==> config.mk <==
export PLATFORM = ihp-sg13g2
export DESIGN_NAME = mmu_skew_buffer_flat
export DESIGN_NICKNAME = d
export VERILOG_FILES = /design/src/rtl/mmu_pkg.sv /design/src/rtl/mmu_skew_buffer_if.sv /design/src/rtl/mmu_delay_line.sv /design/src/rtl/mmu_skew_buffer.sv /design/src/flat_wrapper.sv
export SDC_FILE = /design/constraint.sdc
export NUM_CORES = 1
export LEC_CHECK = 0
export ABC_AREA = 1
export BUFFER_PORTS_ARGS = -buffer_cell sg13g2_buf_2
export CAP_MARGIN = 10
export CORE_ASPECT_RATIO = 1.1
export CORE_MARGIN = 22
export CORE_UTILIZATION = 48
export CTS_CLUSTER_DIAMETER = 100
export DETAILED_ROUTE_END_ITERATION = 6
export GPL_ROUTABILITY_DRIVEN = 0
export PLACE_DENSITY = 0.73
export RECOVER_POWER = 100
export SLEW_MARGIN = 20
export SYNTH_ARGS = -nofsm -noshare
export SYNTH_HDL_FRONTEND = slang
export SYNTH_HIERARCHICAL = 1
export SYNTH_SLANG_ARGS = --single-unit
export TNS_END_PERCENT = 100
==> constraint.sdc <==
create_clock -name clk -period 0.8 [get_ports clk]
set_input_delay 0.12 -clock clk [delete_from_list [all_inputs] [get_ports clk]]
set_output_delay 0.12 -clock clk [all_outputs]
set_load 0.1 [all_outputs]
==> src/rtl/mmu_pkg.sv <==
// Shared constants and lane-slicing helper for the matrix-multiply unit.
package mmu_pkg;

    localparam int VAR_SIZE = 8;
    localparam int ACC_SIZE = 32;
    localparam int MMU_SIZE = 10;

    // Bit offset of lane idx inside a flattened vector of width-bit lanes.
    function automatic int lane(input int idx, input int width = VAR_SIZE);
        return width * idx;
    endfunction

endpackage

==> src/rtl/mmu_skew_buffer_if.sv <==
// Flattened lane vectors entering and leaving the skew buffer.
interface mmu_skew_buffer_if #(
    parameter int VAR_SIZE = mmu_pkg::VAR_SIZE,
    parameter int MMU_SIZE = mmu_pkg::MMU_SIZE
);

    logic [VAR_SIZE*MMU_SIZE-1:0] A1;
    logic [VAR_SIZE*MMU_SIZE-1:0] B1;

    modport master (output A1, input B1);
    modport slave  (input A1, output B1);

endinterface

==> src/rtl/mmu_delay_line.sv <==
// Fixed-depth shift register with asynchronous clear.
module mmu_delay_line #(
    parameter int WIDTH = 8,
    parameter int DEPTH = 1
) (
    input  logic             clk,
    input  logic             rst_n,
    input  logic [WIDTH-1:0] d,
    output logic [WIDTH-1:0] q
);

    logic [WIDTH-1:0] stage [DEPTH];

    always_ff @(posedge clk or negedge rst_n) begin
        if (!rst_n) begin
            for (int j = 0; j < DEPTH; j++) begin
                stage[j] <= '0;
            end
        end else begin
            stage[0] <= d;
            for (int j = 1; j < DEPTH; j++) begin
                stage[j] <= stage[j-1];
            end
        end
    end

    assign q = stage[DEPTH-1];

endmodule

==> src/rtl/mmu_skew_buffer.sv <==
// Per-lane staggered delay: skews vectors into the array or de-skews results out.
module mmu_skew_buffer #(
    parameter int VAR_SIZE = mmu_pkg::VAR_SIZE,
    parameter int MMU_SIZE = mmu_pkg::MMU_SIZE,
    parameter bit REVERSED = 1'b0
) (
    input logic              clk,
    input logic              rst_n,
    mmu_skew_buffer_if.slave bus
);

    import mmu_pkg::lane;

    logic [VAR_SIZE*MMU_SIZE-1:0] b_flat;

    // Skew grows with lane index; de-skew mirrors it so the sum is MMU_SIZE+1.
    for (genvar i = 0; i < MMU_SIZE; i++) begin : g_lane
        localparam int DEPTH = REVERSED ? MMU_SIZE - i : i + 1;

        mmu_delay_line #(
            .WIDTH (VAR_SIZE),
            .DEPTH (DEPTH)
        ) u_line (
            .clk   (clk),
            .rst_n (rst_n),
            .d     (bus.A1[lane(i, VAR_SIZE) +: VAR_SIZE]),
            .q     (b_flat[lane(i, VAR_SIZE) +: VAR_SIZE])
        );
    end

    assign bus.B1 = b_flat;

endmodule

==> src/flat_wrapper.sv <==
// flat-port wrapper written by rule: the top's interface ports become plain ports
module mmu_skew_buffer_flat import mmu_pkg::lane;
#(
    parameter int VAR_SIZE = mmu_pkg::VAR_SIZE,
    parameter int MMU_SIZE = mmu_pkg::MMU_SIZE,
    parameter bit REVERSED = 1'b0
)
  (clk, rst_n, bus_A1, bus_B1);
  mmu_skew_buffer_if #(.VAR_SIZE(VAR_SIZE), .MMU_SIZE(MMU_SIZE)) bus_i ();
  input logic clk;
  input logic rst_n;
  input wire logic [$bits(bus_i.A1)-1:0] bus_A1;
  output wire logic [$bits(bus_i.B1)-1:0] bus_B1;
  assign bus_i.A1 = bus_A1;
  assign bus_B1 = bus_i.B1;
  mmu_skew_buffer #(.VAR_SIZE(VAR_SIZE), .MMU_SIZE(MMU_SIZE), .REVERSED(REVERSED)) u_core (.clk(clk), .rst_n(rst_n), .bus(bus_i));
endmodule
-- Word-level counts from Yosys, hierarchy flattened
Index checks and enable logic that the tools add are counted.
- register bits: 440
- bits in latches: 0
- memory bits (writable): 0
- bits in read-only memories: 0
- output and inout bits: 80
- logic and storage cells: 55
- memories: 0
- $add $sub $neg: 0
- $mul: 0
- div/mod/pow operators: 0
- order comparisons: 0
- equality and inequality tests: 0
- shift operators: 0
- multiplexer cells: 0
- bitwise logic cells: 0
- reduce and logical (&&, ||, !) cells: 0

-- Longest topological paths before layout
Gate-level depths: netlist of the first run.
- depth in word-level cells: 0
- mapped depth: 1
- mapped depth without buffers: 0

-- Hierarchy
Netlist of the first run, hierarchy kept.
- modules (own cells, without submodules) (module ; times used ; cells each ; area an instance (sq um)):
    mmu_delay_line at u_core.g_lane[9].u_line ; 1 ; 88 ; 3977.2
    mmu_delay_line at u_core.g_lane[8].u_line ; 1 ; 80 ; 3585.3
    mmu_delay_line at u_core.g_lane[7].u_line ; 1 ; 72 ; 3193.3
    mmu_delay_line at u_core.g_lane[6].u_line ; 1 ; 64 ; 2801.4
    mmu_delay_line at u_core.g_lane[5].u_line ; 1 ; 56 ; 2409.5
    mmu_delay_line at u_core.g_lane[4].u_line ; 1 ; 48 ; 2017.6
    mmu_delay_line at u_core.g_lane[3].u_line ; 1 ; 40 ; 1625.7
    mmu_delay_line at u_core.g_lane[2].u_line ; 1 ; 32 ; 1233.8
    mmu_delay_line at u_core.g_lane[1].u_line ; 1 ; 24 ; 841.9
    mmu_delay_line at u_core.g_lane[0].u_line ; 1 ; 8 ; 391.9

-- Worst setup path after synthesis of the first run
OpenSTA, ideal clock, no wires.
- kind: register to output
- from: register u_core.g_lane[1].u_line.stage (netlist bit u_core/g_lane[1].u_line/q[2])
- to: output port bus_B1[10]
- data arrival time: 0.481 ns
- data required time: 0.680 ns
- path slack: 0.199 ns
- cell stages (with the launch flop): 2
- buffers on the path: 1
- cell sequence: dfrbpq_1 > buf_1
- RTL lines (element ; line ; RTL):
    start: declaration ; mmu_delay_line.sv:12 ; logic [WIDTH-1:0] stage [DEPTH];
    start signal: indexed assignment ; mmu_delay_line.sv:22 ; stage[j] <= stage[j-1];
    end: declaration ; flat_wrapper.sv:13 ; output wire logic [$bits(bus_i.B1)-1:0] bus_B1;
No word-level cell between the ends.

-- Final worst setup path of the first run
- from: register u_core.g_lane[7].u_line.stage (netlist bit u_core/g_lane[7].u_line/q[7])
- to: output port bus_B1[63]
- RTL lines (element ; line):
    start: declaration ; mmu_delay_line.sv:12
    start signal: indexed assignment ; mmu_delay_line.sv:22
No word-level cell between the ends.

==> results.cfg, run 1 <==
[sta]
setup_viol = 0
fin_setup_tns_ps = 0
rsz0062_at_grt = true
drv_slew = 0
whs_ps = 184.1
worst_pin_slew_ps = 303.5
fin_worst_skew_ps = 8.069
drv_fanout = 0
maxSlewHeadroom = 0.8790
finalHoldViolCount = 0
fin_crit_sh = 0.9352
fin_crit_ps = 748.2
fmax_mhz = 1337

[cts]
clock_latency_ps = 320
clk_pin_slew_ps = 30
cts-buffers-inserted = 64
cts_sinks = 440
cts_root_buffer = buf_8
htreeDepth = 3
cts_tree = built
cts_buffer_depth = 3

[setup_path]
path_cells = buf_8
critPathBufInv = 1
worstPathRequired_ps = 680
critPathKind = register to output port
slowest_stage = dfrbpq_1
cpLargestDelayFamily = flip-flops
critPathMaxStageDelay_ps = 200
endpoint_kind = output port
worst_setup_path_start_kind = register
critPathArrivalTime_ps = 630
worst-path-max-fanout = 1

[run]
maxCapViolCount = 0

[die]
start_util = 0.4853
rows = 59
io_pins = 162
die_h_um = 268.9
taps = 0
coreArea_mm2 = 0.04550
die_w_um = 248.5
die_area_mm2 = 0.06683

[route]
first_iter_violations = 127
drt_first_pass_iters = 4
ant_nets = 0
routed_wl_um = 26300
vias = 4599
routed_via_density = 5.514
wl_per_cell_um = 31.54
drc = 0

[synthesis]
synth_cell_types = 2
syn_area_mm2 = 0.02208
synthesis.nets = 594
yosys.area.top_type_share = 0.9763
yosysWarnings = 14
avgSynthCellArea_um2 = 43.12
synth_ff_type = dfrbpq_1
synthTopCellsByCount = dfrbpq_1, buf_1
syn_inst = 512
synthTopCellsByArea = dfrbpq_1, buf_1
synth_most_common_cell = dfrbpq_1
synth_seq_area_share = 0.9763
ys_seq_elements = 440
yosys.area.top_type = dfrbpq_1

[finish]
multi_input_cells = 0
nets = 917
drive_gt1_frac = 0.3082
fill_cells = 1781
syn_to_final_growth_pct = 31.96
seq_area_mm2 = 0.02158
multi_input_area_um2 = 0
n_antenna_cell = 0

[place]
portBuffers = 161
dp_hpwl_um = 16950

[worst_hold_path]
min_path_type = register to register

[pwr]
p_leak_nw = 1351
ir_drop_mv = 31.16
powerDensity_mw_per_mm2 = 1672

[global_routing]
grt_use_total = 0.05268
grt_pass1_vias = 5304
grt_first_pass_wirelength_um = 40550
grt_overflow = 0
antenna_found_initial = 0
grt_start_max_net_pins = 9

[status]
status = finished clean
-- where the power goes --
group	total, W	switching [W]	internal, W
clock	0.0165	0.00554	0.0109
combinational	0.00193	0.00113	0.000809
sequential	0.0303	0.000187	0.0301
-- per-layer routing --
metal   track usage  routed length, um  up-vias
Metal5            0                  0        -
Metal4            0                 12        0
Metal3      0.06830               9181        4
Metal2       0.1517              17110     1991
Metal1            -                  -     2604
-- state kept, by name, summed over array words and instances (netlist names) --
name,flops
u_core/g_lane.u_line/q,80
u_core/g_lane.u_line/stage,360
-- cells in the final DEF, fill, tap and decap left out, drive strengths merged --
cell type	n
dfrbpq	440
buf	313
dlygate4sd3	80
dlygate4sd2	1
-- cell families (layout without fill, tap and decap cells) --
kind of cell / count (synthesis) / count (layout) / synth area share
DFF: 440 / 440 / 0.9763
buffers and inverters: 72 / 394 / 0.02367
-- layout make-up --
type	count	share of cell area
clock buffer	65	0.09448
sequential	440	0.7407
timing repair buffer	329	0.1648
-- stage by stage --
stage | power, W | util | cells | instance area (um2) | setup slack (ps)
after floorplan | 0.03116 | - | 512 | 22080 | 198.6
after global placement | 0.03199 | 0.5390 | 686 | 24520 | 36.26
after detailed placement | 0.03206 | 0.5395 | 689 | 24540 | -310.3
after CTS | 0.04911 | 0.6528 | 834 | 29700 | 1.064
after global routing | 0.04987 | 0.6404 | 834 | 29130 | -7.817
final | 0.04872 | 0.6404 | 834 | 29130 | 51.82
-- final timing paths --
path                                              startpoint                                end  slack, ps  depth (start not counted)
setup / recovery                u_core/g_lane[7].u_line/q[7]                         bus_B1[63]         50                          1
hold / removal             u_core/g_lane[7].u_line/stage[11]       u_core/g_lane[7].u_line/q[3]        180                          0
setup reg to reg           u_core/g_lane[2].u_line/stage[23]  u_core/g_lane[2].u_line/stage[15]        490                          0
hold reg to reg            u_core/g_lane[7].u_line/stage[11]       u_core/g_lane[7].u_line/q[3]        180                          0
max in group asynchronous                              rst_n  u_core/g_lane[4].u_line/stage[35]         60                          4
min in group asynchronous                              rst_n       u_core/g_lane[2].u_line/q[5]        200                          2
-- repair_timing --
action | 4_1_cts | 5_1_grt
endpoints found under the hold margin | 80 | 0
setup buffers | 0 | 0
hold buffers | 80 | 0
resized for setup | 153 | 28
endpoints found under the setup margin | 80 | 35
Power figures use the tool's default switching activity.
==> inputs of run 2 (changes only) <==
CORE_UTILIZATION = 58   (was 48)
PLACE_DENSITY = 0.83   (was 0.73)
clock period = 0.9 ns   (was 0.8 ns; I/O delays follow)
==> results.cfg, run 2 (same netlist as run 1, synthesis figures left out) <==
[status]
status = finished clean

[cts]
htreeDepth = 3
cts-buffers-inserted = 64
clock_latency_ps = 320
cts_buffer_depth = 3
cts_tree = built
cts_sinks = 440
clk_pin_slew_ps = 30
cts_root_buffer = buf_8

[place]
portBuffers = 161
dp_hpwl_um = 16660
postPlaceCellArea_mm2 = 0.02421

[pwr]
power_frac_comb = 0.034
powerDensity_mw_per_mm2 = 1535
p_leak_nw = 865.5
clkPwrFrac = 0.340
swShare = 0.1398
p_sw_w = 0.006003
p_int_w = 0.03695
p_seq_frac = 0.626
ir_drop_mv = 25.06

[global_routing]
grt_start_max_net_pins = 9
grt_overflow = 0
antenna_found_initial = 0
grt_first_pass_wirelength_um = 39280
grt_pass1_vias = 5295
grt_use_total = 0.05927

[finish]
nets = 921
final_cell_mix = dfrbpq_1, buf_2, dlygate4sd3_1
final_common_cell = dfrbpq_1
largest_reg_flops = 360
utilization = 0.7519
stdcell_area_mm2 = 0.02798
drive_gt1_frac = 0.2947
n_antenna_cell = 0
multi_input_area_um2 = 0
multi_input_cells = 0
fill_cells = 1217
top_register = u_core/g_lane.u_line/stage
syn_to_final_growth_pct = 26.74

[sta]
setup_viol = 0
fin_crit_ps = 848.3
drv_fanout = 0
fmax_mhz = 1179
drv_slew = 0
maxSlewHeadroom = 0.8729
fin_crit_sh = 0.9425
fin_setup_tns_ps = 0
finalHoldViolCount = 0
fin_worst_skew_ps = 8.480
worst_pin_slew_ps = 318.8

[die]
die_w_um = 230.0
rows = 53
die_h_um = 248.6
io_pins = 162
coreArea_mm2 = 0.03722
taps = 0
die_area_mm2 = 0.05719
start_util = 0.5932

[setup_path]
cp-startpoint = u_core/g_lane[4].u_line/q[2]
endpoint_kind = output port
critPathMaxStageDelay_ps = 220
regToRegSetupSlack_ps = 590
critPathBufInv = 1
worst_setup_path_start_kind = register
worst-path-max-fanout = 1
worstPathRequired_ps = 760
critPathArrivalTime_ps = 710
path_cells = buf_2
r2r_end = u_core/g_lane[6].u_line/stage[40]
crit_cells = 1
crit_end = bus_B1[34]
slowest_stage = buf_2
cpLargestDelayFamily = buffers and inverters
ff2ff_path_depth = 0
r2r-start = u_core/g_lane[6].u_line/stage[48]
critPathKind = register to output port

[route]
vias = 4547
wl_per_cell_um = 30.09
wl_metal2_um = 15550
routed_wl_um = 25220
routed_via_density = 5.426
drt_first_pass_iters = 4
ant_nets = 0
wl_metal3_um = 9671
drc = 0
first_iter_violations = 97
metal4_length_um = 0

[run]
maxCapViolCount = 0

[worst_hold_path]
min_path_type = register to register
run 2: through the flow:
step / instances / power [W] / setup slack [ps] / hold WS, ps
global placement: 692 / 0.02834 / 77.70 / 183.8
global route: 838 / 0.04393 / -5.281 / 184.3
finish: 838 / 0.04296 / 51.73 / 186.1
CTS: 838 / 0.04329 / 2.492 / 180.3
floorplan: 512 / 0.02770 / 283.6 / 167.2
detailed placement: 693 / 0.02841 / -77.00 / 184.2
run 2: repair_timing:
action,4_1_cts,5_1_grt
setup endpoints to repair,0,21
hold endpoints to repair,80,0
setup buffers,0,0
hold buffers,80,0
resized for setup,0,21
run 2: metal layers:
| metal | vias to the layer above | share of wire | track usage |
|---|---|---|---|
| Metal1 | 2606 | - | - |
| Metal2 | 1941 | 0.62 | 0.1627 |
| Metal3 | 0 | 0.38 | 0.08269 |
| Metal4 | 0 | 0 | 0 |
| Metal5 | - | 0 | 0 |
run 2: how the worst min path moves through the flow:
stage,to,cells past startpoint,start,slack [ps]
4_1_cts,u_core/g_lane[4].u_line/q[4],0,u_core/g_lane[4].u_line/stage[12],180
3_5_place_dp,u_core/g_lane[5].u_line/q[2],0,u_core/g_lane[5].u_line/stage[10],180
2_1_floorplan,u_core/g_lane[0].u_line/q[0],0,bus_A1[0],170
6_report,u_core/g_lane[8].u_line/stage[60],0,u_core/g_lane[8].u_line/stage[68],190
3_3_place_gp,u_core/g_lane[8].u_line/stage[17],0,u_core/g_lane[8].u_line/stage[25],180
5_1_grt,u_core/g_lane[5].u_line/stage[21],0,u_core/g_lane[5].u_line/stage[29],180
run 2: final cells by class:
cell class | count | area, um2 | share of cell area
flip-flops and latches | 440 | 21560 | 0.7703
repair buffers | 333 | 3674 | 0.1313
clock buffers | 65 | 2752 | 0.09837
run 2: power by group through the flow:
| stage | clock (W) | sequential [W] | combinational [W] |
|---|---|---|---|
| 3_3_place_gp | 0 | 0.0270 | 0.00130 |
| 5_1_grt | 0.0154 | 0.0270 | 0.00154 |
| 6_report | 0.0146 | 0.0269 | 0.00146 |
| 4_1_cts | 0.0148 | 0.0269 | 0.00155 |
| 3_5_place_dp | 0 | 0.0271 | 0.00133 |
| 2_1_floorplan | 0 | 0.0271 | 0.000624 |
==> inputs of run 3 (changes only) <==
GPL_TIMING_DRIVEN = 0   (was default)
PLACE_DENSITY = 0.87   (was 0.83)
==> results.cfg, run 3 (same netlist as run 1, synthesis figures left out) <==
[die]
start_util = 0.5932
taps = 0
io_pins = 162
coreArea_mm2 = 0.03722
die_w_um = 230.0
die_h_um = 248.6
die_area_mm2 = 0.05719
rows = 53

[global_routing]
grt_pass1_vias = 5542
antenna_found_initial = 0
grt_use_total = 0.05835
grt_start_max_net_pins = 9
grt_overflow = 0
grt_first_pass_wirelength_um = 38630

[place]
pre_cts_ws_ps = -681.4
postPlaceCellArea_mm2 = 0.02410
dp_hpwl_um = 16470
dp_cells = 751
portBuffers = 161

[finish]
stdcell_area_mm2 = 0.02915
final_cell_mix = dfrbpq_1, buf_1, buf_2
largest_reg_flops = 360
multi_input_area_um2 = 0
nets = 975
syn_to_final_growth_pct = 32.03
n_antenna_cell = 0
top_register = u_core/g_lane.u_line/stage
fin_cells = 892
drive_gt1_frac = 0.2791
multi_input_cells = 0
final_common_cell = dfrbpq_1

[worst_hold_path]
min_from = u_core/g_lane[9].u_line/stage[38]
min_path_type = register to register

[sta]
setup_ws_ps = 38.36
maxSlewHeadroom = 0.9047
fmax_mhz = 1161
drv_slew = 0
fin_crit_sh = 0.9574
drv_fanout = 0
fin_crit_ps = 861.6
fin_worst_skew_ps = 5.135
setup_viol = 0
worst_pin_slew_ps = 238.9
finalHoldViolCount = 0

[cts]
cts_root_buffer = buf_8
htreeDepth = 3
cts-buffers-inserted = 64
postCtsSetupBuffers = 0
cts_sinks = 440
clock_latency_ps = 320
cts_tree = built
clk_pin_slew_ps = 20
cts_buffer_depth = 3

[setup_path]
r2r-start = u_core/g_lane[3].u_line/stage[14]
worst_setup_path_start_kind = register
critPathMaxStageDelay_ps = 180
critPathBufInv = 2
critPathKind = register to output port
cp-startpoint = u_core/g_lane[2].u_line/q[3]
worst-path-max-fanout = 1
critPathArrivalTime_ps = 730
worstPathRequired_ps = 760
path_cells = buf_1 > buf_8
cpLargestDelayFamily = buffers and inverters
slowest_stage = dfrbpq_1
endpoint_kind = output port

[pwr]
powerDensity_mw_per_mm2 = 1479
finalPower_w = 0.04312
p_leak_nw = 826.2
ir_drop_mv = 13.02

[route]
vias = 4763
first_iter_violations = 152
ant_nets = 0
drc = 0
routed_wl_um = 24570
drt_first_pass_iters = 3
wl_per_cell_um = 27.55
routed_via_density = 5.340

[run]
maxCapViolCount = 0

[status]
status = finished clean
-- run 3: cell types whose count changed in the layout (fill, tap and decap cells not counted) --
cell | before | now
buf_2 | 155 | 106
buf_1 | 71 | 124
dfrbpq_1 | 440 | 439
buf_8 | 15 | 70
buf_4 | 21 | 16
dfrbpq_2 | 0 | 1
-- run 3: repair_timing --
action,CTS,global route
setup endpoints to repair,211,126
gates resized for setup,101,68
hold buffers,80,0
pin swaps,0,0
endpoints found under the hold margin,80,0
-- run 3: stage by stage --
step / utilization / hold slack (ps) / setup TNS [ps]
3_5_place_dp: 0.6477 / 184.2 / -110500
5_1_grt: 0.7832 / 180.8 / -62.69
4_1_cts: 0.7698 / 180.8 / 0
6_report: 0.7832 / 187.2 / 0
3_3_place_gp: 0.6325 / 183.6 / -1689100
2_1_floorplan: - / 167.2 / 0
-- run 3: area by class of cell --
cell class | instances | area, um2
flip-flops and latches | 440 | 21560
fillers | 1130 | 8067
repair buffers | 319 | 4344
clock buffers | 65 | 2752
plain buffers | 68 | 495.3
-- run 3: report_power, final --
| group | internal (W) | total, W | switching, W |
|---|---|---|---|
| combinational | 0.000675 | 0.00171 | 0.00103 |
| clock | 0.00971 | 0.0145 | 0.00482 |
| sequential | 0.0268 | 0.0269 | 0.000122 |
| total | 0.0372 | 0.0431 | 0.00597 |
-- run 3: routing by layer --
layer,track usage,up-vias,wire [um]
Metal1,-,2689,-
Metal2,0.1588,2070,15010
Metal3,0.08208,4,9542
Metal4,0.0004589,0,18
Metal5,0,-,0
-- run 3: path summary, 6_finish.rpt --
path                                                           to  slack [ps]  depth (start not counted)
max in group asynchronous       u_core/g_lane[8].u_line/stage[10]          80                          6
min in group asynchronous       u_core/g_lane[8].u_line/stage[14]         250                          3
worst max-delay path                                   bus_B1[19]          40                          2
worst min-delay path            u_core/g_lane[9].u_line/stage[30]         190                          0
worst max register to register       u_core/g_lane[3].u_line/q[6]         590                          0
worst min register to register  u_core/g_lane[9].u_line/stage[30]         190                          0
